## config.mk

```make
export PLATFORM = asap7
export DESIGN_NAME = if_stage
export DESIGN_NICKNAME = d
export VERILOG_FILES = /design/src/rtl/if_stage.sv
export SDC_FILE = /design/constraint.sdc
export NUM_CORES = 1
export LEC_CHECK = 0
export ABC_CLOCK_PERIOD_IN_PS = 460
export BUFFER_PORTS_ARGS = -buffer_cell BUFx2_ASAP7_75t_R
export CAP_MARGIN = 10
export CORE_UTILIZATION = 29
export CORNER = WC
export DETAILED_ROUTE_END_ITERATION = 12
export PLACE_DENSITY_LB_ADDON = 0.15
export SETUP_SLACK_MARGIN = 15.0
export SLEW_MARGIN = 0
export SYNTH_ARGS = -nofsm -noshare
export SYNTH_HDL_FRONTEND = slang
export SYNTH_SLANG_ARGS = --single-unit
```

## constraint.sdc

```tcl
# times in ps, capacitances in fF
create_clock -name clk -period 460 [get_ports clk]
set_input_delay 115 -clock clk [delete_from_list [all_inputs] [get_ports clk]]
set_output_delay 115 -clock clk [all_outputs]
set_load 10 [all_outputs]
```

## src/rtl/if_stage.sv

```systemverilog
// Instruction-fetch stage: PC register, BOOT/RUN/HALTED control and the IF/ID pipeline register.
// Every output comes straight from a flop; imem_data only feeds flop inputs.
module if_stage #(
    parameter logic [31:0] RESET_PC  = 32'h0040_0000,
    parameter logic [31:0] NOP_INSTR = 32'h0000_0000
) (
    input  logic        clk,
    input  logic        reset,
    input  logic        stall,
    input  logic        flush,
    input  logic        redirect,
    input  logic [31:0] redirect_pc,
    input  logic        halt,
    output logic [31:0] imem_addr,
    input  logic [31:0] imem_data,
    output logic [31:0] instr_d,
    output logic [31:0] pc_plus4_d,
    output logic        valid_d,
    output logic        addr_err,
    output logic        halted,
    output logic [31:0] fetch_count
);

    localparam int unsigned XLEN = 32;

    typedef enum logic [1:0] {
        BOOT   = 2'd0,
        RUN    = 2'd1,
        HALTED = 2'd2
    } state_t;

    state_t            state;
    state_t            state_next;
    logic [XLEN-1:0]   pc;
    logic [XLEN-1:0]   pc_next;
    logic [XLEN-1:0]   pc_plus4;
    logic [XLEN-1:0]   instr_next;
    logic [XLEN-1:0]   pc_plus4_next;
    logic [XLEN-1:0]   count_next;
    logic              valid_next;
    logic              err_next;
    logic              load_bubble;
    logic              load_fetch;

    assign pc_plus4  = pc + XLEN'(4);
    assign imem_addr = pc;

    // State, PC and IF/ID registers
    always_ff @(posedge clk) begin
        if (reset) begin
            state       <= BOOT;
            pc          <= RESET_PC;
            instr_d     <= NOP_INSTR;
            pc_plus4_d  <= '0;
            valid_d     <= 1'b0;
            addr_err    <= 1'b0;
            halted      <= 1'b0;
            fetch_count <= '0;
        end else begin
            state       <= state_next;
            pc          <= pc_next;
            instr_d     <= instr_next;
            pc_plus4_d  <= pc_plus4_next;
            valid_d     <= valid_next;
            addr_err    <= err_next;
            halted      <= (state_next == HALTED);
            fetch_count <= count_next;
        end
    end

    // Next state, next PC and IF/ID load decision
    always_comb begin
        state_next    = state;
        pc_next       = pc;
        err_next      = addr_err;
        load_bubble   = 1'b0;
        load_fetch    = 1'b0;
        instr_next    = instr_d;
        pc_plus4_next = pc_plus4_d;
        valid_next    = valid_d;
        count_next    = fetch_count;

        case (state)
            BOOT: begin
                state_next  = RUN;
                load_bubble = 1'b1;
            end
            RUN: begin
                if (halt) begin
                    state_next  = HALTED;
                    load_bubble = 1'b1;
                end else if (redirect && (redirect_pc[1:0] != 2'b00)) begin
                    state_next  = HALTED;
                    err_next    = 1'b1;
                    load_bubble = 1'b1;
                end else begin
                    if (redirect) begin
                        pc_next = redirect_pc;
                    end else if (!stall) begin
                        pc_next = pc_plus4;
                    end
                    // A redirect alone still captures this fetch; flush squashes it.
                    if (flush) begin
                        load_bubble = 1'b1;
                    end else if (!stall) begin
                        load_fetch = 1'b1;
                    end
                end
            end
            HALTED: begin
                state_next = HALTED;
            end
            default: begin
                state_next  = BOOT;
                load_bubble = 1'b1;
            end
        endcase

        if (load_bubble) begin
            instr_next    = NOP_INSTR;
            pc_plus4_next = '0;
            valid_next    = 1'b0;
        end else if (load_fetch) begin
            instr_next    = imem_data;
            pc_plus4_next = pc_plus4;
            valid_next    = 1'b1;
            count_next    = fetch_count + XLEN'(1);
        end
    end

endmodule

```

## asap7_excerpts/config.mk

```make
# Some lines of asap7/config.mk
# A value set with ?= is a default, which the design's own settings replace.
export DONT_USE_CELLS          = *x1p*_ASAP7* *xp*_ASAP7*
export DONT_USE_CELLS          += SDF* ICG*
export IO_PLACER_H             ?= M4
export IO_PLACER_V             ?= M5
export MIN_ROUTING_LAYER       ?= M2
export MIN_CLK_ROUTING_LAYER   ?= M4
export MAX_ROUTING_LAYER       ?= M7
```

## asap7_excerpts/tech.lef

```lef
# Some lines of asap7/lef/asap7_tech_1x_201209.lef
LAYER M2
  TYPE ROUTING ;
  DIRECTION HORIZONTAL ;
  WIDTH 0.018 ;
  PITCH 0.045 0.036 ;
END M2
LAYER M3
  TYPE ROUTING ;
  DIRECTION VERTICAL ;
  PITCH 0.036 ;
  WIDTH 0.018 ;
END M3
LAYER M4
  TYPE ROUTING ;
  DIRECTION HORIZONTAL ;
  PITCH 0.048 ;
  WIDTH 0.024 ;
END M4
LAYER M5
  TYPE ROUTING ;
  DIRECTION VERTICAL ;
  PITCH 0.048 ;
  WIDTH 0.024 ;
END M5
LAYER M6
  TYPE ROUTING ;
  DIRECTION HORIZONTAL ;
  PITCH 0.064 ;
  WIDTH 0.032 ;
END M6
LAYER M7
  TYPE ROUTING ;
  DIRECTION VERTICAL ;
  PITCH 0.064 ;
  WIDTH 0.032 ;
  TYPE ROUTING ;
  DIRECTION VERTICAL ;
END M7
# Some lines of asap7/lef/asap7sc7p5t_28_R_1x_220121a.lef
SITE asap7sc7p5t
  CLASS CORE ;
  SIZE 0.054 BY 0.270 ;
END asap7sc7p5t
```

## asap7_excerpts/setRC.tcl

```tcl
# Some lines of asap7/setRC.tcl
# kohm/um and fF/um, for estimates until the routed wires are extracted.
set_layer_rc -layer M2 -resistance 4.62311E-02 -capacitance 1.84542E-01
set_layer_rc -layer M3 -resistance 3.63251E-02 -capacitance 1.53955E-01
set_layer_rc -layer M4 -resistance 2.03083E-02 -capacitance 1.89434E-01
set_layer_rc -layer M5 -resistance 1.93005E-02 -capacitance 1.71593E-01
set_layer_rc -layer M6 -resistance 1.18619E-02 -capacitance 1.76146E-01
set_layer_rc -layer M7 -resistance 1.25311E-02 -capacitance 1.47030E-01
set_wire_rc -signal -resistance 3.23151E-02 -capacitance 1.73323E-01
set_wire_rc -clock -resistance 5.13971E-02 -capacitance 1.44549E-01
```

## asap7_excerpts/cells.lib

```liberty
/* Parts of the Liberty data used for synthesis and timing (excerpt, values as in the source). It
   holds, for a selection of cell families, the type with the most instances after synthesis of the
   first run. Some cells of the worst setup path after layout of the first run are included. Delay
   tables are given for some arcs of that path. All files have the units and conditions of the
   first. Other cells, attributes and tables are omitted. */
/* asap7/lib/NLDM/asap7sc7p5t_INVBUF_RVT_SS_nldm_220122.lib.gz */
library (asap7sc7p5t_INVBUF_RVT_SS_nldm_211120) {
  delay_model : table_lookup;
  capacitive_load_unit (1,ff);
  leakage_power_unit : "1pW";
  time_unit : "1ps";
  voltage_unit : "1V";
  nom_temperature : 100;
  nom_voltage : 0.63;
  operating_conditions (PVT_0P63V_100C) {
    process : 1;
    temperature : 100;
    voltage : 0.63;
  }
  cell (BUFx2_ASAP7_75t_R) {
    area : 0.0729;
    leakage_power () {
      value : 1885.9;
    }
    pin (Y) {
      direction : output;
      function : "A";
    }
    pin (A) {
      direction : input;
      capacitance : 0.5065;
      rise_capacitance : 0.5065;
      fall_capacitance : 0.506375;
    }
  }
  cell (INVx1_ASAP7_75t_R) {
    area : 0.04374;
    leakage_power () {
      value : 707.158;
    }
    pin (Y) {
      direction : output;
      function : "!A";
    }
    pin (A) {
      direction : input;
      capacitance : 0.578766;
      rise_capacitance : 0.578766;
      fall_capacitance : 0.578112;
    }
  }
}
/* asap7/lib/NLDM/asap7sc7p5t_OA_RVT_SS_nldm_211120.lib.gz */
library (asap7sc7p5t_OA_RVT_SS_nldm_211120) {
  cell (OA211x2_ASAP7_75t_R) {
    area : 0.11664;
    leakage_power () {
      value : 2244.72;
    }
    pin (Y) {
      direction : output;
      function : "(A1 * B * C) + (A2 * B * C)";
    }
    pin (A1) {
      direction : input;
      capacitance : 0.452518;
      rise_capacitance : 0.450054;
      fall_capacitance : 0.452518;
    }
    pin (A2) {
      direction : input;
      capacitance : 0.481403;
      rise_capacitance : 0.481403;
      fall_capacitance : 0.480953;
    }
    pin (B) {
      direction : input;
      capacitance : 0.364942;
      rise_capacitance : 0.364942;
      fall_capacitance : 0.359935;
    }
    pin (C) {
      direction : input;
      capacitance : 0.375156;
      rise_capacitance : 0.375156;
      fall_capacitance : 0.368269;
    }
  }
}
/* asap7/lib/NLDM/asap7sc7p5t_SEQ_RVT_SS_nldm_220123.lib */
library (asap7sc7p5t_SEQ_RVT_SS_nldm_220123) {
  lu_table_template (delay_template_7x7) {
    variable_1 : input_net_transition;
    variable_2 : total_output_net_capacitance;
  }
  cell (DFFHQNx1_ASAP7_75t_R) {
    area : 0.2916;
    leakage_power () {
      value : 3148.24;
    }
    pin (QN) {
      direction : output;
      function : "IQN";
      timing () {
        related_pin : "CLK";
        timing_sense : non_unate;
        timing_type : rising_edge;
        cell_fall (delay_template_7x7) {
          index_1 ("5, 10, 20, 40, 80, 160, 320");
          index_2 ("0.72, 1.44, 2.88, 5.76, 11.52, 23.04, 46.08");
          values ( \
            "68.9433, 77.2515, 90.3294, 109.369, 140.568, 197.644, 309.42", \
            "70.7562, 79.0601, 92.1511, 111.196, 142.39, 199.458, 311.233", \
            "74.375, 82.6789, 95.7604, 114.813, 145.952, 203.077, 314.854", \
            "81.2066, 89.5065, 102.591, 121.647, 152.842, 209.916, 321.694", \
            "91.8459, 100.137, 113.216, 132.27, 163.476, 220.554, 332.333", \
            "106.723, 115.02, 128.135, 147.19, 178.431, 235.508, 347.295", \
            "127.73, 135.986, 149.019, 168.13, 199.333, 256.593, 368.331" \
          );
        }
      }
    }
    pin (CLK) {
      direction : input;
      capacitance : 0.446638;
      rise_capacitance : 0.446567;
      fall_capacitance : 0.446638;
    }
    pin (D) {
      direction : input;
      capacitance : 0.524726;
      rise_capacitance : 0.524726;
      fall_capacitance : 0.518657;
    }
    ff (IQN,IQNN) {
      clocked_on : "CLK";
      next_state : "!D";
    }
  }
}
/* asap7/lib/NLDM/asap7sc7p5t_SIMPLE_RVT_SS_nldm_211120.lib.gz */
library (asap7sc7p5t_SIMPLE_RVT_SS_nldm_211120) {
  lu_table_template (delay_template_7x7_x1) {
    variable_1 : input_net_transition;
    variable_2 : total_output_net_capacitance;
  }
  cell (AND3x1_ASAP7_75t_R) {
    area : 0.08748;
    pin (Y) {
      direction : output;
      function : "(A * B * C)";
      timing () {
        related_pin : "B";
        timing_sense : positive_unate;
        timing_type : combinational;
        cell_fall (delay_template_7x7_x1) {
          index_1 ("5, 10, 20, 40, 80, 160, 320");
          index_2 ("0.72, 1.44, 2.88, 5.76, 11.52, 23.04, 46.08");
          values ( \
            "21.2872, 25.2997, 32.601, 46.6957, 74.6211, 130.326, 241.637", \
            "23.0361, 27.0457, 34.3671, 48.4684, 76.4043, 132.106, 243.427", \
            "26.694, 30.712, 38.0448, 52.1525, 80.0903, 135.803, 247.126", \
            "32.9208, 37.0478, 44.3985, 58.5406, 86.488, 142.225, 253.532", \
            "41.2088, 45.5253, 53.1073, 67.4023, 95.4054, 151.091, 262.417", \
            "51.7763, 56.5005, 64.3904, 78.7913, 106.837, 162.709, 273.983", \
            "64.6743, 69.9823, 78.302, 93.1438, 121.319, 177.171, 288.703" \
          );
        }
      }
    }
    pin (A) {
      direction : input;
      capacitance : 0.548668;
      rise_capacitance : 0.547046;
      fall_capacitance : 0.548668;
    }
    pin (B) {
      direction : input;
      capacitance : 0.511133;
      rise_capacitance : 0.511133;
      fall_capacitance : 0.501984;
    }
    pin (C) {
      direction : input;
      capacitance : 0.510343;
      rise_capacitance : 0.510343;
      fall_capacitance : 0.499426;
    }
  }
  cell (OR3x1_ASAP7_75t_R) {
    area : 0.08748;
    leakage_power () {
      value : 1201.74;
    }
    pin (Y) {
      direction : output;
      function : "(A) + (B) + (C)";
    }
    pin (A) {
      direction : input;
      capacitance : 0.549179;
      rise_capacitance : 0.549179;
      fall_capacitance : 0.548439;
    }
    pin (B) {
      direction : input;
      capacitance : 0.510903;
      rise_capacitance : 0.504309;
      fall_capacitance : 0.510903;
    }
    pin (C) {
      direction : input;
      capacitance : 0.511424;
      rise_capacitance : 0.50249;
      fall_capacitance : 0.511424;
    }
  }
}
```

Use of the excerpt's cells after synthesis of the first run
{"cell_type": "INVx1", "n": 136, "total_area_um2": 5.949}
{"cell_type": "DFFHQNx1", "n": 132, "total_area_um2": 38.491}
{"cell_type": "BUFx2", "n": 108, "total_area_um2": 7.873}
{"cell_type": "OR3x1", "n": 55, "total_area_um2": 4.811}
{"cell_type": "OA211x2", "n": 50, "total_area_um2": 5.832}
{"cell_type": "AND3x1", "n": 27, "total_area_um2": 2.362}
{"cell_type": "types not in the excerpt (23)", "n": 380, "total_area_um2": 40.430}
{"cell_type": "all cells", "n": 888, "total_area_um2": 105.749}

Slew, load and delay along the final worst setup path of the first run
Extracted parasitics: loads include the wires, and delays are computed at the effective capacitance, not at the whole load.
{"block": "layout_path_start", "path_kind": "reg2reg", "launch_clk_at_ps": 124.9}
{"cell_type": "DFFHQNx1", "pins": "CLK->QN", "edge_in_out": "rise->fall", "input_wire_delay_ps": 0.0, "in_slew_ps": 23.0, "output_load_fF": 1.20, "arc_delay_ps": 81.0, "out_arrival_ps": 205.9}
{"cell_type": "OR5x1", "pins": "E->Y", "edge_in_out": "fall->fall", "input_wire_delay_ps": 0.1, "in_slew_ps": 36.6, "output_load_fF": 2.15, "arc_delay_ps": 88.7, "out_arrival_ps": 294.7}
{"cell_type": "BUFx3", "pins": "A->Y", "edge_in_out": "fall->fall", "input_wire_delay_ps": 0.3, "in_slew_ps": 42.3, "output_load_fF": 2.75, "arc_delay_ps": 40.6, "out_arrival_ps": 335.6}
{"cell_type": "OR3x1", "pins": "A->Y", "edge_in_out": "fall->fall", "input_wire_delay_ps": 0.3, "in_slew_ps": 17.5, "output_load_fF": 2.89, "arc_delay_ps": 57.2, "out_arrival_ps": 393.0}
{"cell_type": "OR3x2", "pins": "A->Y", "edge_in_out": "fall->fall", "input_wire_delay_ps": 0.2, "in_slew_ps": 41.4, "output_load_fF": 5.36, "arc_delay_ps": 74.2, "out_arrival_ps": 467.4}
{"cell_type": "BUFx3", "pins": "A->Y", "edge_in_out": "fall->fall", "input_wire_delay_ps": 0.6, "in_slew_ps": 45.1, "output_load_fF": 1.30, "arc_delay_ps": 38.0, "out_arrival_ps": 506.0}
{"cell_type": "AND3x1", "pins": "B->Y", "edge_in_out": "fall->fall", "input_wire_delay_ps": 0.1, "in_slew_ps": 12.9, "output_load_fF": 1.36, "arc_delay_ps": 27.6, "out_arrival_ps": 533.6}
{"cell_type": "OA21x2", "pins": "A1->Y", "edge_in_out": "fall->fall", "input_wire_delay_ps": 0.2, "in_slew_ps": 19.4, "output_load_fF": 0.57, "arc_delay_ps": 36.5, "out_arrival_ps": 570.3}
{"block": "layout_path_end", "arrival_ps": 570.3, "t_required_ps": 579.3, "slack_ps": 9.0}

==> flow_summary.json, run 1 <==
{
  "drc": 0,
  "final_cell_mix": "225 x BUFx2, 132 x DFFHQNx1, 111 x INVx1",
  "preCtsSetupSlack_ps": -37.29,
  "multiInputGateArea_um2": 53.25,
  "rsz0062_at_grt": "true",
  "fmax_mhz": 2217,
  "grt_pass1_vias": 7721,
  "drv_cap": 0,
  "final_common_cell": "BUFx2",
  "end_kind": "register",
  "outcome": "finished clean",
  "synth_comb_area_leader": "simple AND/OR/NAND/NOR gates",
  "vias_per_cell": 6.594,
  "synth_fa_ha_area_share_pct": 0,
  "async_reset_ff_share_pct": 0,
  "drive_gt1_share_pct": 53.44,
  "diodes": 0,
  "grt_max_degree": 49,
  "avgSynthCellArea_um2": 0.1191,
  "syn_inst": 888,
  "worstPathRequired_ps": 579,
  "period_minus_slack_ps": 451.0,
  "yosysSeqAreaShare_pct": 36.40,
  "nNetsFinal": 1204,
  "dr.pass1.iters": 3,
  "cts_tree": "built",
  "finalHoldViolations": 0,
  "cp_max_fo": 5,
  "yosysUniqueCellTypes": 29,
  "cts_buffers": 17,
  "ff_latch_area_um2": 38.49,
  "place_hpwl_mm": 2.159,
  "yosys_warnings": 1,
  "cellPowerDensity_nw_per_um2": 4746,
  "overflow": 0,
  "crit_type": "reg -> reg",
  "drtAntennaViolNets": 0,
  "h-tree-depth": 4,
  "syn_nets": 958,
  "areaGrowthSynthToFinish_pct": 30.17,
  "start_kind": "register",
  "routed_wl_mm": 2.852,
  "ios": 201,
  "wl_m2_mm": 1.284,
  "nFillCells": 1843,
  "synth-seq-cells": 132,
  "cp.arrival_ps": 570,
  "cts_buffer_depth": 2,
  "postLayoutCellArea_um2": 137.7,
  "synth-simple-area-share_pct": 27.95,
  "cts_root_buf": "BUFx4",
  "yosys.area_share.xor_xnor_pct": 4.729,
  "clkTransAtPathRegs_ps": 23,
  "dr_wl_m4_um": 207,
  "top_layer": "M5",
  "yosysTopAreaCell": "DFFHQNx1",
  "cts_num_sinks": 132,
  "synth_compound_gate_area_share_pct": 17.44,
  "dieArea_um2": 445.0,
  "num_rows": 70,
  "worstMarginPinSlew_ps": 141.4,
  "initial_utilization_pct": 29.35,
  "fin_ws_ps": 8.985,
  "ir_worst_vdd_mv": 1.932,
  "finalCritPeriodShare_pct": 98.05,
  "dr.first_iter.drc_count": 152,
  "synth.area.top_cells": "DFFHQNx1 36%, BUFx2 7.4%, INVx1 5.6%",
  "grt_usage_pct": 7.688,
  "leakagePower_nw": 2200,
  "grt_pass1_wl_mm": 4.306,
  "coreArea_um2": 360.3,
  "hp-class": "in -> reg",
  "port_buffers": 200,
  "setup_violations": 0,
  "wl_per_cell_um": 2.216,
  "placed_cell_area_um2": 125.7,
  "die_w_um": 21.10,
  "die_h_um": 21.10,
  "clock_skew_ps": 8.632,
  "syn_area_um2": 105.7,
  "ys_dominant_reg_cell": "DFFHQNx1",
  "max-slew-margin-rel_pct": 55.80,
  "route.m3.wl_mm": 1.262,
  "vias": 8486,
  "worstSkewPairLatency_ps": 127,
  "netlist.area_leader.share_pct": 36.40,
  "slew_viol_final": 0,
  "ctsHoldBuffers": 0,
  "gp_congestion": 0.5508,
  "reg2reg_slack_ps": 9
}
## final timing paths
path                startpoint         endpoint  cells past startpoint
hold / removal           reset  fetch_count[14]                      2
hold reg to reg   imem_addr[0]     imem_addr[0]                      1
setup reg to reg  imem_addr[3]   pc_plus4_d[27]                      7
setup / recovery  imem_addr[3]   pc_plus4_d[27]                      7
## state kept, by name, summed over array words and instances (netlist names)
| register | flops |
|---|---|
| imem_addr | 32 |
| state | 1 |
| addr_err | 1 |
| fetch_count | 32 |
| instr_d | 32 |
| halted | 1 |
| valid_d | 1 |
| pc_plus4_d | 32 |
## synth_stat cells, drive strengths merged, types with 2 or more instances
cell and number:
BUF 113, AND4 14, NOR3 2, AOI221 3, AO22 2, AOI211 4, XNOR2 30, AND2 40
NOR2 12, NAND2 43, OA21 40, OR5 23, OR2 50, AO21 25, AO221 4, AO32 2
INV 136, OA211 50, OR4 39, AOI21 16, OAI21 16, AND3 27, OR3 55, NAND3 8
DFFHQN 132
## critical path: stages (launching register included)
cell,delay [ps]
DFFHQNx1,81
OR5x1,89
BUFx3,41
OR3x1,57
OR3x2,74
BUFx3,38
AND3x1,28
OA21x2,37
## layout make-up
class	instances	area share, %
Sequential cell	132	27.96
Timing Repair Buffer	340	21.58
Multi-Input combinational cell	507	38.68
Clock buffer	24	3.739
Clock inverter	8	0.4872
Tap cell	140	2.966
Inverter	136	4.586
## cells by family after synthesis
kind of cell / count (synthesis)
compound gates: 163
simple gates: 313
xor+xnor: 31
buf+inv: 249
flops: 132
## through the flow
step / instances / util, % / power, mW / hold slack, ps / setup TNS [ps]
after floorplan: 888 / - / 0.3273 / 77.13 / -113.9
after global placement: 1224 / 34.89 / 0.3491 / 80.18 / -1518
after detailed placement: 1224 / 34.89 / 0.3490 / 79.63 / -1717
after CTS: 1268 / 37.30 / 0.6572 / 22.25 / 0
after global routing: 1287 / 38.21 / 0.6727 / 18.05 / 0
final: 1287 / 38.21 / 0.6533 / 27.63 / 0
## per-layer routing
layer / track usage, % / vias up
M1: - / 3419
M2: 18.64 / 4520
M3: 13.91 / 429
M4: 2.771 / 118
M5: 2.436 / 0
M6: 0 / 0
M7: 0 / -
## report_power, final
group	internal (mW)	switching (mW)	leakage, nW
sequential	0.272	0.00150	333
combinational	0.0303	0.0384	1750
clock	0.191	0.117	118
## timing repair
action,CTS,global route
setup buffers,12,18
pin swaps,8,11
cloned,0,1
endpoints found under the setup margin,55,82
gates resized for setup,93,83
Note: power is estimated with default switching activity, not from simulation.
==> inputs of run 2 (changes only) <==
==> constraint.sdc (replaced) <==
# times in ps, capacitances in fF
create_clock -name clk -period 460 [get_ports clk]
set_input_delay 115 -clock clk [delete_from_list [all_inputs] [get_ports clk]]
set_output_delay 115 -clock clk [all_outputs]
set_load 1 [all_outputs]
==> run 2 against run 1 <==
Effect of this change:
- sequential cell count unchanged
- clock skew up 0.16 ps
- utilization down 1.2 points
- cell count down 1.1%
- clock-buffer cell count up 3
- via count down 0.34%
- fmax up 1.2%
==> flow_summary.json, run 2 (synthesis results as in run 1) <==
{
  "cp.arrival_ps": 541,
  "dr_wl_m4_um": 234,
  "ctsHoldBuffers": 0,
  "grt_pass1_wl_mm": 4.207,
  "crit_type": "reg -> reg",
  "clkTransAtPathRegs_ps": 23,
  "cp_max_fo": 8,
  "pwr-share-seq_pct": 43.2,
  "nNetsFinal": 1191,
  "cellPowerDensity_nw_per_um2": 4769,
  "grt_pass1_vias": 7587,
  "slew_viol_final": 0,
  "worstMarginPinSlew_ps": 130.9,
  "gp_congestion": 0.5472,
  "areaGrowthSynthToFinish_pct": 25.96,
  "worstPathRequired_ps": 556,
  "cts_buffers": 17,
  "ios": 201,
  "fmax_mhz": 2244,
  "grt_max_degree": 43,
  "worstSkewPairLatency_ps": 125,
  "initial_utilization_pct": 29.35,
  "finalCritPeriodShare_pct": 96.90,
  "cts_root_buf": "BUFx4",
  "routed_wl_mm": 2.827,
  "drtAntennaViolNets": 0,
  "finalHoldViolations": 0,
  "ir_worst_vdd_mv": 3.122,
  "drv_cap": 0,
  "num_rows": 70,
  "overflow": 0,
  "leakagePower_nw": 1987,
  "end_kind": "register",
  "dr.first_iter.drc_count": 190,
  "coreArea_um2": 360.3,
  "vias": 8457,
  "port_buffers": 200,
  "clock_skew_ps": 8.788,
  "period_minus_slack_ps": 445.7,
  "die_h_um": 21.10,
  "place_hpwl_mm": 2.176,
  "drive_gt1_share_pct": 50.84,
  "finalPower_mw": 0.6353,
  "power.switching_mw": 0.1383,
  "grt_usage_pct": 7.527,
  "min_path_cells": 2,
  "drc": 0,
  "power_frac_comb_pct": 8.8,
  "internal-power_mw": 0.4950,
  "final_cell_mix": "283 x BUFx2, 132 x DFFHQNx1, 131 x INVx1",
  "final_common_cell": "BUFx2",
  "dp_cells": 1226,
  "diodes": 0,
  "start_kind": "register",
  "wl_per_cell_um": 2.221,
  "max-slew-margin-rel_pct": 59.10,
  "rsz0062_at_grt": "true",
  "h-tree-depth": 4,
  "setup_violations": 0,
  "rr_worst_depth": 6,
  "power_frac_clock_pct": 48.0,
  "cts_buffer_depth": 2,
  "cts_tree": "built",
  "final_cell_count_no_fill": 1273,
  "wl_m2_mm": 1.259,
  "hp-class": "in -> reg",
  "dr.pass1.iters": 3,
  "cts_num_sinks": 132,
  "timing.hold.ws_ps": 32.56,
  "outcome": "finished clean",
  "die_w_um": 21.10,
  "dieArea_um2": 445.0,
  "route.m3.wl_mm": 1.250,
  "netSwitchingFraction_pct": 21.77,
  "vias_per_cell": 6.643
}
[run 2: final cells by class]
type | count | area, µm²
clock buffers | 27 | 5.497
flip-flops and latches | 132 | 38.49
well taps | 140 | 4.082
multi-input cells | 508 | 53.29
fillers | 1842 | 227.1
inverters | 136 | 6.022
repair buffers | 326 | 25.53
clock inverters | 4 | 0.2916
[run 2: worst max-delay path, cell delays in order, from the launching register on]
cell and delay (ps):
DFFHQNx1 80, OR5x1 83, OR4x2 97, BUFx3 43
OA21x2 39, OR3x1 51, AOI221x1 23
[run 2: stage by stage]
step / setup TNS [ps] / setup WS (ps) / cell area (µm²) / util [%]
after floorplan: -97.84 / -23.48 / 106.4 / -
after global placement: -1612 / -34.56 / 125.6 / 34.85
after detailed placement: -1655 / -36.35 / 125.6 / 34.85
after CTS: 0 / 14.41 / 131.6 / 36.52
after global routing: 0 / 3.699 / 133.2 / 36.97
final: 0 / 14.28 / 133.2 / 36.97
[run 2: worst paths after layout]
path,start,endpoint,slack [ps]
min reg2reg,imem_addr[0],imem_addr[0],80
min,reset,halted,33
max reg2reg,imem_addr[6],imem_addr[15],14
max,imem_addr[6],imem_addr[15],14
[run 2: routing by layer]
metal  vias to the layer above  track usage (%)  share of wire [%]
M2                        4498            18.62                 45
M6                           0                0                  0
M7                           -                0                  0
M3                         447            13.66                 44
M5                           0            1.932                2.9
M4                         116            2.693                8.3
M1                        3396                -                  -
[run 2: power groups by stage]
stage,clock (mW),sequential (mW),combinational [mW]
after floorplan,0,0.285,0.0331
after global placement,0,0.284,0.0549
after detailed placement,0,0.284,0.0546
after CTS,0.311,0.275,0.0552
after global routing,0.320,0.274,0.0589
final,0.305,0.275,0.0557
[run 2: repair_timing]
action,4_1_cts,5_1_grt
cloned,0,1
setup buffers,2,13
pin swaps,0,9
resized for setup,4,21
setup endpoints to repair,23,43
==> inputs of run 3 (changes only) <==
--- a/config.mk
+++ b/config.mk
@@ -8,7 +8,7 @@
 export ABC_CLOCK_PERIOD_IN_PS = 460
 export BUFFER_PORTS_ARGS = -buffer_cell BUFx2_ASAP7_75t_R
 export CAP_MARGIN = 10
-export CORE_UTILIZATION = 29
+export CORE_UTILIZATION = 50
 export CORNER = WC
 export DETAILED_ROUTE_END_ITERATION = 12
 export PLACE_DENSITY_LB_ADDON = 0.15
==> run 3 against run 2 <==
Effect of this change:
- worst setup slack worse by 8.1 ps
- global-route usage grew 3.2 points
- critical path type unchanged
- sequential cell count stayed put
- via count rose by 0.76%
- non-clock buffer count down 17
- clock skew hardly changed
- first-iteration DRC count decreased by 17%
- wire length is 13% lower
- clock-buffer cell count rose by 1
==> flow_summary.json, run 3 (synthesis results as in run 1) <==
{
  "outcome": "finished clean",
  "routed_wl_mm": 2.459,
  "cts_num_sinks": 132,
  "clkTransAtPathRegs_ps": 23,
  "worstPathRequired_ps": 556,
  "crit_end": "imem_addr[26]",
  "reg2reg_slack_ps": 6,
  "h-tree-depth": 4,
  "port_buffers": 200,
  "rsz0062_at_grt": "true",
  "ios": 201,
  "dr.pass1.iters": 4,
  "fmax_mhz": 2204,
  "min-delay-start": "redirect_pc[20]",
  "die_w_um": 16.54,
  "dr_wl_m4_um": 234,
  "gp_congestion": 0.5691,
  "cts_root_buf": "BUFx4",
  "postLayoutCellArea_um2": 131.1,
  "leakagePower_nw": 1974,
  "drtAntennaViolNets": 0,
  "fin_ws_ps": 6.195,
  "worstSkewPairLatency_ps": 122,
  "overflow": 0,
  "start_kind": "register",
  "areaGrowthSynthToFinish_pct": 23.95,
  "num_rows": 53,
  "grt_pass1_wl_mm": 3.877,
  "cts_buffer_depth": 2,
  "die_h_um": 16.54,
  "drc": 0,
  "setup_violations": 0,
  "rr_endpoint": "imem_addr[26]",
  "cp.arrival_ps": 550,
  "cellPowerDensity_nw_per_um2": 4850,
  "wl_m2_um": 973,
  "grt_usage_pct": 10.73,
  "preCtsSetupSlack_ps": -35.16,
  "cp_max_fo": 4,
  "hp-class": "in -> reg",
  "ir_worst_vdd_mv": 2.110,
  "slew_viol_final": 0,
  "ff_latch_area_um2": 38.49,
  "nFillCells": 1185,
  "wl_per_cell_um": 2.014,
  "crit_type": "reg -> reg",
  "rr_worst_depth": 6,
  "dp_cells": 1178,
  "worstMarginPinSlew_ps": 142.6,
  "dieArea_um2": 273.6,
  "diodes": 0,
  "vias_per_cell": 6.979,
  "place_hpwl_mm": 1.849,
  "initial_utilization_pct": 51.06,
  "placed_cell_area_um2": 123.7,
  "clock_skew_ps": 8.754,
  "vias": 8521,
  "drive_gt1_share_pct": 50.04,
  "dr.first_iter.drc_count": 158,
  "drv_cap": 0,
  "period_minus_slack_ps": 453.8,
  "coreArea_um2": 207.1,
  "finalHoldViolations": 0,
  "cts_tree": "built",
  "r2r_start": "imem_addr[2]",
  "finalCritPeriodShare_pct": 98.65,
  "final_cell_mix": "274 x BUFx2, 132 x INVx1, 132 x DFFHQNx1",
  "max-slew-margin-rel_pct": 55.45,
  "critPathLaunch": "imem_addr[2]",
  "grt_pass1_vias": 7760,
  "cts_buffers": 17,
  "nNetsFinal": 1173,
  "final_common_cell": "BUFx2",
  "multiInputGateArea_um2": 53.10,
  "grt_max_degree": 41,
  "final_cell_count_no_fill": 1221,
  "end_kind": "register",
  "route.m3.wl_mm": 1.139
}
-- run 3: power breakdown --
part           total, mW  switching (mW)  internal, mW  leakage, nW
sequential         0.275         0.00184         0.273          333
clock              0.306           0.107         0.199          119
combinational     0.0544          0.0273        0.0255         1520
total              0.636           0.136         0.498         1970
-- run 3: what timing repair did --
action                     in CTS  in global routing
pin swaps                       7                 17
hold buffers                    0                  0
cloned                          1                  0
setup buffers                   7                  5
setup endpoints to repair      20                 33
hold endpoints to repair        0                  0
gates resized for setup         6                 11
-- run 3: worst max-delay path, stage by stage, from the launching register on --
cell and delay (ps):
DFFHQNx1 79, OR5x1 93, BUFx6f 37, OR3x1 54, OR3x1 69, XNOR2x2 52, AO221x1 43
-- run 3: how the worst min path moves through the flow --
stage                     to  depth (start not counted)  slack [ps]
4_1_cts        imem_addr[20]                          3          32
5_1_grt        imem_addr[20]                          3          31
3_3_place_gp    imem_addr[0]                          1          80
6_report       imem_addr[20]                          3          36
3_5_place_dp    imem_addr[1]                          1          80
2_1_floorplan   imem_addr[0]                          1          77
-- run 3: metrics by stage --
step                TNS, ps  utilization (%)  hold WS (ps)  power, mW
detailed placement    -1603            59.74         79.79     0.3373
floorplan            -97.84                -         77.13     0.3177
CTS                       0            62.98         31.88     0.6371
finish                    0            63.29         36.46     0.6357
global placement      -1486            59.74         79.85     0.3372
global route         -3.083            63.29         30.73     0.6487
-- run 3: final cells by class --
class / count / share of cell area [%]
tap: 106 / 2.358
timing repair buffer: 309 / 18.72
inverter: 136 / 4.583
multi-input combinational: 507 / 40.51
sequential: 132 / 29.37
clock buffer: 28 / 4.271
clock inverter: 3 / 0.1891
-- run 3: per-layer routing --
| layer | share of wire (%) | global-route usage, % | up-vias |
|---|---|---|---|
| M3 | 46 | 20.49 | 542 |
| M4 | 9.5 | 3.419 | 135 |
| M1 | - | - | 3356 |
| M7 | 0 | 0 | - |
| M5 | 4.5 | 3.335 | 0 |
| M2 | 40 | 25.29 | 4488 |
| M6 | 0 | 0 | 0 |
